===== src/rtl/sched_pkg.sv =====
// Shared types and defaults for the round-robin MMU scheduler.
package sched_pkg;

  localparam int NPROC_DEF  = 11;
  localparam int PIDW_DEF   = 4;
  localparam int KERNEL_PID = 0;

  typedef enum logic [2:0] {
    ST_IDLE = 3'd0,
    ST_RUN  = 3'd1,
    ST_REQ  = 3'd2,
    ST_PICK = 3'd3,
    ST_LOAD = 3'd4,
    ST_DONE = 3'd5
  } state_t;

  typedef struct packed {
    logic        valid;
    logic [31:0] lower;
    logic [31:0] upper;
  } entry_t;

endpackage


===== src/rtl/rr_next_pid.sv =====
// Wrap-around successor of a scan index over the user slots 1..NPROC-1.
module rr_next_pid
  import sched_pkg::*;
#(
  parameter int NPROC = NPROC_DEF,
  parameter int PIDW  = PIDW_DEF
) (
  input  logic [PIDW-1:0] idx_i,
  output logic [PIDW-1:0] next_o
);

  localparam logic [PIDW-1:0] LAST_ID = PIDW'(NPROC - 1);
  localparam logic [PIDW-1:0] ONE_ID  = PIDW'(1);

  // Slot 0 is skipped: the successor of the last slot (or of 0) lands on 1.
  always_comb begin
    next_o = ONE_ID;
    if (idx_i >= LAST_ID) begin
      next_o = ONE_ID;
    end else begin
      next_o = idx_i + ONE_ID;
    end
  end

endmodule


===== src/rtl/mmu_scheduler.sv =====
// Round-robin process scheduler: times quanta, handshakes context switches
// with the CPU and programs the MMU segment of the next runnable process.
module mmu_scheduler
  import sched_pkg::*;
#(
  parameter int NPROC   = NPROC_DEF,
  parameter int PIDW    = PIDW_DEF,
  parameter int QUANTUM = 1000,
  parameter int QW      = 16
) (
  input  logic            clk,
  input  logic            rst,
  input  logic            sched_en,
  input  logic            yield,
  input  logic            sw_ack,
  input  logic            cfg_we,
  input  logic [PIDW-1:0] cfg_id,
  input  logic            cfg_valid,
  input  logic [31:0]     cfg_lower,
  input  logic [31:0]     cfg_upper,
  output logic            mmu_we,
  output logic [15:0]     mmu_sel,
  output logic [31:0]     mmu_lower,
  output logic [31:0]     mmu_upper,
  output logic [PIDW-1:0] cur_pid,
  output logic            sw_req,
  output logic            sw_done,
  output logic            busy
);

  localparam logic [PIDW-1:0] NPROC_ID  = PIDW'(NPROC);
  localparam logic [PIDW-1:0] LAST_PICK = PIDW'(NPROC - 2);
  localparam logic [PIDW-1:0] KPID      = PIDW'(KERNEL_PID);
  localparam logic [PIDW-1:0] ONE_ID    = PIDW'(1);
  localparam logic [QW-1:0]   Q_LAST    = QW'(QUANTUM - 1);
  localparam logic [QW-1:0]   Q_ONE     = QW'(1);

  state_t          state_q, state_d;
  logic [QW-1:0]   cnt_q, cnt_d;
  logic [PIDW-1:0] cur_pid_q, cur_pid_d;
  logic [PIDW-1:0] scan_q, scan_d;
  logic [PIDW-1:0] pick_n_q, pick_n_d;
  logic [PIDW-1:0] load_pid_q, load_pid_d;
  logic [PIDW-1:0] cur_succ_s, scan_succ_s;
  entry_t          tbl_q [NPROC];
  entry_t          scan_ent_s, load_ent_s;

  rr_next_pid #(.NPROC(NPROC), .PIDW(PIDW)) u_cur_succ (
    .idx_i  (cur_pid_q),
    .next_o (cur_succ_s)
  );

  rr_next_pid #(.NPROC(NPROC), .PIDW(PIDW)) u_scan_succ (
    .idx_i  (scan_q),
    .next_o (scan_succ_s)
  );

  assign scan_ent_s = tbl_q[scan_q];
  assign load_ent_s = tbl_q[load_pid_q];

  // Process table; out-of-range slot ids are dropped.
  always_ff @(posedge clk) begin
    if (rst) begin
      for (int i = 0; i < NPROC; i++) begin
        tbl_q[i] <= '0;
      end
    end else if (cfg_we && (cfg_id < NPROC_ID)) begin
      tbl_q[cfg_id] <= entry_t'{valid: cfg_valid, lower: cfg_lower, upper: cfg_upper};
    end
  end

  // FSM and datapath state registers.
  always_ff @(posedge clk) begin
    if (rst) begin
      state_q    <= ST_IDLE;
      cnt_q      <= '0;
      cur_pid_q  <= '0;
      scan_q     <= '0;
      pick_n_q   <= '0;
      load_pid_q <= '0;
    end else begin
      state_q    <= state_d;
      cnt_q      <= cnt_d;
      cur_pid_q  <= cur_pid_d;
      scan_q     <= scan_d;
      pick_n_q   <= pick_n_d;
      load_pid_q <= load_pid_d;
    end
  end

  // Next-state logic; pick_n counts candidates already rejected this scan.
  always_comb begin
    state_d    = state_q;
    cnt_d      = cnt_q;
    cur_pid_d  = cur_pid_q;
    scan_d     = scan_q;
    pick_n_d   = pick_n_q;
    load_pid_d = load_pid_q;
    case (state_q)
      ST_IDLE: begin
        cnt_d = '0;
        if (sched_en) begin
          state_d  = ST_PICK;
          scan_d   = cur_succ_s;
          pick_n_d = '0;
        end else begin
          state_d = ST_IDLE;
        end
      end
      ST_RUN: begin
        if ((cnt_q == Q_LAST) || yield) begin
          cnt_d   = '0;
          state_d = ST_REQ;
        end else if (!sched_en) begin
          cnt_d   = '0;
          state_d = ST_IDLE;
        end else begin
          cnt_d = cnt_q + Q_ONE;
        end
      end
      ST_REQ: begin
        if (sw_ack) begin
          state_d  = ST_PICK;
          scan_d   = cur_succ_s;
          pick_n_d = '0;
        end else begin
          state_d = ST_REQ;
        end
      end
      ST_PICK: begin
        if (scan_ent_s.valid) begin
          load_pid_d = scan_q;
          state_d    = ST_LOAD;
        end else if (pick_n_q == LAST_PICK) begin
          load_pid_d = KPID;
          state_d    = ST_LOAD;
        end else begin
          scan_d   = scan_succ_s;
          pick_n_d = pick_n_q + ONE_ID;
        end
      end
      ST_LOAD: begin
        cur_pid_d = load_pid_q;
        state_d   = ST_DONE;
      end
      ST_DONE: begin
        cnt_d = '0;
        if (sched_en) begin
          state_d = ST_RUN;
        end else begin
          state_d = ST_IDLE;
        end
      end
      default: begin
        state_d = ST_IDLE;
      end
    endcase
  end

  // Outputs decode registered state only; the MMU bus is zero outside LOAD.
  always_comb begin
    mmu_we    = 1'b0;
    mmu_sel   = 16'h0000;
    mmu_lower = 32'h0000_0000;
    mmu_upper = 32'h0000_0000;
    if (state_q == ST_LOAD) begin
      mmu_we    = 1'b1;
      mmu_sel   = 16'(load_pid_q);
      mmu_lower = load_ent_s.lower;
      mmu_upper = load_ent_s.upper;
    end else begin
      mmu_we = 1'b0;
    end
    cur_pid = cur_pid_q;
    sw_req  = (state_q == ST_REQ);
    sw_done = (state_q == ST_DONE);
    busy    = (state_q == ST_REQ) || (state_q == ST_PICK) ||
              (state_q == ST_LOAD) || (state_q == ST_DONE);
  end

endmodule


===== config.mk =====
export PLATFORM = asap7
export DESIGN_NAME = mmu_scheduler
export DESIGN_NICKNAME = d
export VERILOG_FILES = /design/src/rtl/sched_pkg.sv /design/src/rtl/rr_next_pid.sv /design/src/rtl/mmu_scheduler.sv
export SDC_FILE = /design/constraint.sdc
export NUM_CORES = 1
export LEC_CHECK = 0
export ABC_AREA = 1
export BUFFER_PORTS_ARGS = -buffer_cell BUFx2_ASAP7_75t_R
export CORE_MARGIN = 1
export CORE_UTILIZATION = 55
export CORNER = BC
export DETAILED_ROUTE_END_ITERATION = 10
export PLACE_DENSITY = 0.77
export SYNTH_ARGS = -nofsm -noshare
export SYNTH_HDL_FRONTEND = slang
export SYNTH_SLANG_ARGS = --single-unit

===== constraint.sdc =====
# times in ps, capacitances in fF
create_clock -name clk -period 200 [get_ports clk]
set_input_delay 10 -clock clk [delete_from_list [all_inputs] [get_ports clk]]
set_output_delay 10 -clock clk [all_outputs]
set_load 2 [all_outputs]

==> results of run 1 <==
==> sequential cells by signal, summed over array words and instances (netlist names), named ones only <==
name and flops:
tbl_q 715, cnt_q 16, cur_pid 4, load_pid_q 4, pick_n_q 4, scan_q 4
state_q 3
==> kinds of logic (layout without fill, tap and decap cells) <==
logic type | count (synthesis) | in the layout | share of synthesized area, %
other | 1 | 12 | 0.00796
xor gates and xnor gates | 10 | 10 | 0.292
buffers and inverters | 650 | 1209 | 8.12
DFF | 758 | 758 | 40.2
and+or+nand+nor | 1206 | 1206 | 21.1
AOI/OAI and AO/OA | 1571 | 1571 | 30.2
==> synthesized netlist by cell type (8+ instances only) <==
cell	number
AO32x1	64
AND3x1	24
DFFHQNx1	758
XOR2x2	8
BUFx4f	33
OR5x1	260
NAND2x2	30
NAND2x1	507
AND2x2	253
OA22x2	45
BUFx3	58
NOR2x1	107
OAI21x1	641
AO21x1	643
OA21x2	15
INVx1	230
BUFx2	313
BUFx6f	9
NAND3x1	9
AOI21x1	151
==> layer usage <==
layer | track usage (%) | wire, um
M2 | 34.9 | 4750
M4 | 3.00 | 1970
M3 | 30.7 | 6950
M5 | 2.13 | 297
M6 | 0.132 | 17
M7 | 0.114 | 12
==> cells in the final DEF (no fill, tap or decap), drive strengths merged <==
cell     Yosys  layout
OR5        260     260
OA22        45      45
INV        231     237
AND2       253     253
NOR2       108     108
BUF        419     971
TIELO        1      12
OA211        1       1
OA21        15      15
NOR3         2       2
AO21       643     643
AO22         2       2
OR4          3       3
AND3        25      25
OAI22        1       1
OAI21      641     641
OR3          2       2
XOR2         8       8
CKINVDC      0       1
NAND2      537     537
AO32        64      64
AOI21      151     151
DFFHQN     758     758
AOI22        2       2
NAND3        9       9
XNOR2        2       2
OR2          3       3
AOI211       6       6
AND4         4       4
==> worst max-delay path, cell delays in order (launching register included) <==
cell and delay (ps):
DFFHQNx3 57, BUFx6f 25, BUFx10 26, AND2x2 20, OA22x2 18, AO21x1 15
AO21x1 18, AOI21x1 10, BUFx2 19
==> stage by stage <==
step / cell area, sq um / hold slack [ps] / setup WS [ps] / std cells / total power [mW]
detailed placement: 579 / 34.0 / -21.8 / 4601 / 7.28
CTS: 624 / 0.0276 / -103 / 5034 / 11.5
global placement: 579 / 33.5 / -20.6 / 4601 / 7.27
floorplan: 550 / 18.2 / -1.30 / 4207 / 6.99
global route: 630 / 1.67 / -114 / 5057 / 11.8
finish: 630 / 6.81 / -105 / 5057 / 11.6
==> cell type report <==
cell class / instances / share of cell area, %
clock buffer: 63 / 2.51
tie: 12 / 0.0833
multi-input combinational: 2787 / 45.4
clock inverter: 7 / 0.164
timing repair buffer: 908 / 13.7
sequential: 758 / 35.1
tap: 291 / 1.35
inverter: 231 / 1.66
==> worst max path at each step <==
stage | from | to | slack [ps] | depth (start not counted)
floorplan | flip-flop | mmu_lower[14] | -1 | 9
global placement | cfg_id[0] | tbl_q[5][24] | -21 | 10
detailed placement | cfg_id[0] | tbl_q[5][30] | -22 | 10
CTS | flip-flop | mmu_upper[4] | -103 | 8
global route | flip-flop | mmu_lower[27] | -114 | 8
finish | flip-flop | mmu_upper[5] | -105 | 8
==> timing repair <==
| item | in CTS | in global routing |
|---|---|---|
| setup endpoints to repair | 70 | 96 |
| gates resized for setup | 40 | 88 |
| setup buffers | 6 | 22 |
| cloned | 0 | 3 |
| hold endpoints to repair | 746 | 0 |
| hold buffers | 357 | 0 |
| pin swaps | 10 | 64 |
==> power by group <==
part / internal, mW / switching [mW]
sequential: 5.83 / 0.0668
combinational: 0.578 / 0.863
clock: 2.22 / 2.09
total: 8.63 / 3.02
==> PnR_summary.wiki, run 1 <==
{| class="wikitable"
! Metric !! Value
|-
| Result of the run || finished with violations
|-
| Violations in the final reports || setup timing
|-
| Reg2reg path depth || 9
|-
| NumNets Final || 4813
|-
| Combined area of all synthesized cells || 549 sq um
|-
| Sequential share of the synthesized area || 40.2%
|-
| Area growth from synthesis to layout || 14.7%
|-
| Unrepaired setup endpoints after global routing || yes
|-
| Area of the core || 988 sq um
|-
| TritonCTS Buffers || 40
|-
| Top cell type by total area after synthesis || DFFHQNx1
|-
| Setup slack after layout || -105 ps
|-
| CTS H-tree lvls || 2
|-
| Critical register-to-register path startpoint || state_q[1]
|-
| Detailed router's first-iteration violation count || 943
|-
| Share of flip-flops with an asynchronous set or reset after synthesis || 0%
|-
| Worst hold path stage count || 7
|-
| Residual overflow from global routing || 0
|-
| Data required time at the worst endpoint || 190 ps
|-
| Achievable Freq || 3270 MHz
|-
| Sort of element at the start of the critical path || flip-flop
|-
| Routed vias/inst || ~8.4
|-
| Clock tree from TritonCTS || built
|-
| Proportion of netlist area held by the largest area contributor || between 40% and 50%
|-
| Path type of the worst min-delay path || in -> reg
|-
| Starting density of the core || 55.6%
|-
| Final critical-path required period || a little over 300 ps
|-
| # clock sinks || 758
|-
| Transition at the pin with the smallest max-transition slack || around 240 ps
|-
| Average cell area after synthesis || roughly 0.13 sq um
|-
| Min-Delay Endpoint || tbl_q[10][11]
|-
| Chip Width || around 34 um
|-
| Number of buffers inserted by port buffering || 150
|-
| Deepest clock path buffer count || 3
|-
| # rows || 116
|-
| Final count of negative-setup-slack endpoints || 82
|-
| Type of the setup path with the least slack || reg -> out
|-
| Worst clock skew || around 5.2 ps
|-
| Layout filler cell count || 4947
|-
| Clock transition time at the flip-flop clock pins of the worst setup and hold paths || about 16 ps
|-
| Worst slew margin relative to its limit || 23.9%
|-
| Cell variety after synth || 37
|-
| Peak supply drop || 0.0109 V
|-
| Final number of max-transition violations || 0
|-
| Sort of element at the end of the critical path || primary output
|-
| Sum Neg Setup Slack || -6333 ps
|-
| Fraction of final layout cells with drive strength greater than 1 || 29.2%
|-
| Register bit count reported by yosys || 758
|-
| Maximum fanout along the worst path || 25
|-
| Root Buffer Master || BUFx8
|-
| Detailed-placement wirelength estimate || between 9000 and 10000 um
|-
| Register-to-register setup slack || -6 ps
|-
| Total area of multi-input combinational cells || 286 sq um
|-
| Data arrival at the endpoint of the critical path || between 200 and 300 ps
|-
| Total area of sequential cells || roughly 220 sq um
|-
| Final worst-path cycle share || 153%
|-
| Number of warnings issued by yosys || 3
|-
| Routability congestion estimate || 0.591
|-
| Drt pass-1 iters || 4
|-
| Final antenna-violating net count || 0
|-
| Pwr per Cell Area || 18500 mW/mm^2
|-
| Vias after detailed routing || between 40k and 50k
|-
| Hold path start || cfg_upper[11]
|-
| Total of max-cap violations || 0
|-
| Most frequently used flop master after synthesis || DFFHQNx1
|-
| Post-detailed-route DRC marker count || 0
|-
| Leakage || between 400 and 500 nW
|-
| Utilization after layout || 63.8%
|-
| Die extent in y || ~34 um
|-
| Routed len/inst || 2.77 um
|-
| Vias in the first global route || 38.1k
|-
| Gate Count Post-Synth || roughly 4.2k
|-
| Maximum number of pins on one net before global-route repair || 97
|-
| Number of hold-slack violations in the final timing report || 0
|-
| Later-pin clock latency in the skew report || 77 ps
|-
| Synth top area cells || DFFHQNx1 40%, OAI21x1 14%, AO21x1 10%, NAND2x1 8.1%, OR5x1 5.5%
|-
| Total wire length || 14000 um
|-
| Tot GR Track Use || between 10% and 20%
|-
| Wire length of the first global-routing pass || roughly 21000 um
|-
| # diodes || 0
|-
| Total Die Area || 0.00113 sq mm
|-
| I/O pins || 163
|}
Power figures use the tool's default switching activity.
==> run 2, diff against run 1 <==
--- a/config.mk
+++ b/config.mk
@@ -7,6 +7,7 @@
 export LEC_CHECK = 0
 export ABC_AREA = 1
 export BUFFER_PORTS_ARGS = -buffer_cell BUFx2_ASAP7_75t_R
+export CAP_MARGIN = 40
 export CORE_MARGIN = 1
 export CORE_UTILIZATION = 55
 export CORNER = BC
@@ -15,3 +16,4 @@
 export SYNTH_ARGS = -nofsm -noshare
 export SYNTH_HDL_FRONTEND = slang
 export SYNTH_SLANG_ARGS = --single-unit
+export TNS_END_PERCENT = 10
==> run 2 against run 1 <==
  * The flow still finishes with violations (setup timing)
  * Non-clock buffer count shrank 47
  * Count of clock-buffer cells in the layout did not move
  * Sequential cell count did not move
  * Combinational power is 7% lower
  * Clock skew increased by 2.7 ps
  * Register-to-register slack gained 12 ps
  * Routed wire length up 0.31%
  * Via count shrank 1.4%
  * Sequential power about the same
  * Sequential share of layout area rose by 0.30 points
  * Core utilization fell by 0.55 points
  * Largest cell class unchanged
==> PnR_summary.wiki, run 2 (synthesized netlist as in run 1, its figures left out) <==
{| class="wikitable"
! Metric !! Value
|-
| Result of the run || finished with violations
|-
| Violations in the final reports || setup timing
|-
| CTS H-tree lvls || 2 (unchanged)
|-
| Biggest register || tbl_q
|-
| Maximum fanout along the worst path || 22 (-12%)
|-
| Sort of element at the start of the critical path || flip-flop
|-
| Sum Neg Setup Slack || -6200 ps (+133 ps)
|-
| I/O pins || 163 (unchanged)
|-
| Routability congestion estimate || 0.589 (-0.36%)
|-
| Deepest clock path buffer count || 3 (unchanged)
|-
| Data required time at the worst endpoint || 190 ps (about the same)
|-
| Worst clock skew || 7.86 ps (+2.71 ps)
|-
| Total Power || 11.6 mW (-0.70%)
|-
| Number of buffers inserted by port buffering || 150 (unchanged)
|-
| Total Die Area || 0.00113 sq mm (unchanged)
|-
| Non-filler cells in the finished layout || 5007 (-0.99%)
|-
| Routed len/inst || 2.80 um (+1.3%)
|-
| Detailed router's first-iteration violation count || 893 (-5.3%)
|-
| Leakage || 434 nW (-0.97%)
|-
| TritonCTS Buffers || 40 (unchanged)
|-
| Post-detailed-placement cell area || 578 sq um (-0.14%)
|-
| Clock transition time at the flip-flop clock pins of the worst setup and hold paths || 14 ps (-2 ps)
|-
| Pwr per Cell Area || 18500 mW/mm^2 (+0.16%)
|-
| Final count of negative-setup-slack endpoints || 69 (-16%)
|-
| Worst slew margin relative to its limit || 32.0% (+8.1 points)
|-
| Utilization after layout || 63.2% (-0.55 points)
|-
| Largest registers in the final layout || tbl_q x715, cnt_q x16
|-
| Wire length of the first global-routing pass || 21100 um (+0.18%)
|-
| Commonest non-fill, non-tap cell in the layout || DFFHQNx1
|-
| # diodes || 0 (unchanged)
|-
| Chip Width || 33.6 um (unchanged)
|-
| Drt pass-1 iters || 4 (unchanged)
|-
| Switching power as a share of total power || 25.4% (-0.50 points)
|-
| Proportion of power drawn by the clock network || 37.4% (+0.4 points)
|-
| Data arrival at the endpoint of the critical path || 294 ps (-2 ps)
|-
| # clock sinks || 758 (unchanged)
|-
| Final number of max-transition violations || 0 (unchanged)
|-
| Inst Count DP || 4593 (-0.17%)
|-
| Final critical-path required period || 304 ps (-1.75 ps)
|-
| Sequential group share of total power || 51.0% (+0.3 points)
|-
| Relative contribution of combinational cells to total power || 11.6% (-0.8 points)
|-
| Later-pin clock latency in the skew report || 76 ps (about the same)
|-
| Die extent in y || 33.6 um (unchanged)
|-
| Unrepaired setup endpoints after global routing || yes
|-
| Vias after detailed routing || 41.8k (-1.4%)
|-
| Detailed-placement wirelength estimate || 9560 um (+0.48%)
|-
| Transition at the pin with the smallest max-transition slack || 218 ps (-26.1 ps)
|-
| Vias in the first global route || 37.7k (-1.1%)
|-
| Maximum number of pins on one net before global-route repair || 120 (+24%)
|-
| Worst Setup Slack post-DPL || -20.0 ps (+1.81 ps)
|-
| Post-layout instance area || 624 sq um (-0.86%)
|-
| Final antenna-violating net count || 0 (unchanged)
|-
| Switching power summed over all nets || 2.94 mW (-2.6%)
|-
| Peak supply drop || 0.0108 V (-1.2%)
|-
| Final worst-path cycle share || 152% (-0.88 points)
|-
| Total of max-cap violations || 0 (unchanged)
|-
| Setup slack after layout || -104 ps (+1.75 ps)
|-
| Residual overflow from global routing || 0 (unchanged)
|-
| Type of the setup path with the least slack || reg -> out
|-
| Number of hold-slack violations in the final timing report || 0 (unchanged)
|-
| Worst hold path stage count || 6 (-1)
|-
| Area of the core || 988 sq um (unchanged)
|-
| Max FFs per register || 715 (unchanged)
|-
| NumNets Final || 4766 (-0.98%)
|-
| Post-detailed-route DRC marker count || 0 (unchanged)
|-
| Hold path start || cfg_lower[15]
|-
| Sort of element at the end of the critical path || primary output
|-
| # rows || 116 (unchanged)
|-
| Internal power summed over all cells || 8.63 mW (about the same)
|-
| Total wire length || 14000 um (+0.31%)
|-
| Root Buffer Master || BUFx8
|-
| Clock tree from TritonCTS || built
|-
| Commonest cells after routing, fill and taps aside || 755 x DFFHQNx1, 641 x OAI21x1, 640 x AO21x1
|-
| Reg2reg path depth || 10 (+1)
|-
| Tot GR Track Use || 14.7% (+0.11 points)
|-
| Path type of the worst min-delay path || in -> reg
|-
| Routed vias/inst || 8.35 (-0.42%)
|-
| Post-Route Hold Slack || 5.77 ps (-1.04 ps)
|-
| Achievable Freq || 3290 MHz (+0.58%)
|-
| Area growth from synthesis to layout || 13.7%
|-
| Starting density of the core || 55.6% (unchanged)
|-
| Fraction of final layout cells with drive strength greater than 1 || 28.0% (-1.2 points)
|}
==> run 2: changes by cell type in the layout (fill, tap and decap cells not counted), sizes merged <==
cell and delta:
BUF -47, INV -3
==> run 2: power by group through the flow <==
stage / Clock, mW / Sequential, mW / Combinational (mW)
floorplan: 0 / 6.09 / 0.895
global placement: 0 / 6.10 / 1.17
detailed placement: 0 / 6.10 / 1.18
CTS: 4.31 / 5.91 / 1.32
global route: 4.46 / 5.90 / 1.38
finish: 4.32 / 5.90 / 1.34
==> run 2: final timing paths <==
kind	end	slack, ps
setup / recovery	mmu_upper[30]	-104
hold / removal	tbl_q[2][47]	6
setup reg to reg	pick_n_q[2]	6
hold reg to reg	tbl_q[5][63]	34
==> run 2: cell type report <==
class | instances | area, sq um
fillers | 4855 | 363
multi-input cells | 2787 | 284
clock buffers | 63 | 16.2
repair buffers | 861 | 82.6
inverters | 231 | 10.4
well taps | 291 | 8.49
flip-flops and latches | 758 | 221
clock inverters | 4 | 0.627
tie cells | 12 | 0.525
==> run 2: worst max-delay path: stages (launching register included) <==
cell      delay [ps]
DFFHQNx3          59
BUFx12f           22
BUFx12f           20
AND2x2            23
OA22x2            18
AO21x1            15
AO21x1            18
AOI21x1            9
BUFx2             16
==> run 2: routing by layer <==
layer	vias to the layer above	routed length [um]	GRT usage [%]
M7	-	1	0
M6	2	0	0
M5	2	257	1.88
M4	279	2030	3.34
M3	3289	7080	31.4
M2	22700	4680	34.6
M1	15500	-	-
==> run 2: repair_timing <==
item	in CTS	in global routing
pin swaps	34	16
hold endpoints to repair	746	0
resized for setup	76	17
setup endpoints to repair	70	86
hold buffers	337	0
setup buffers	2	0
cloned	5	3
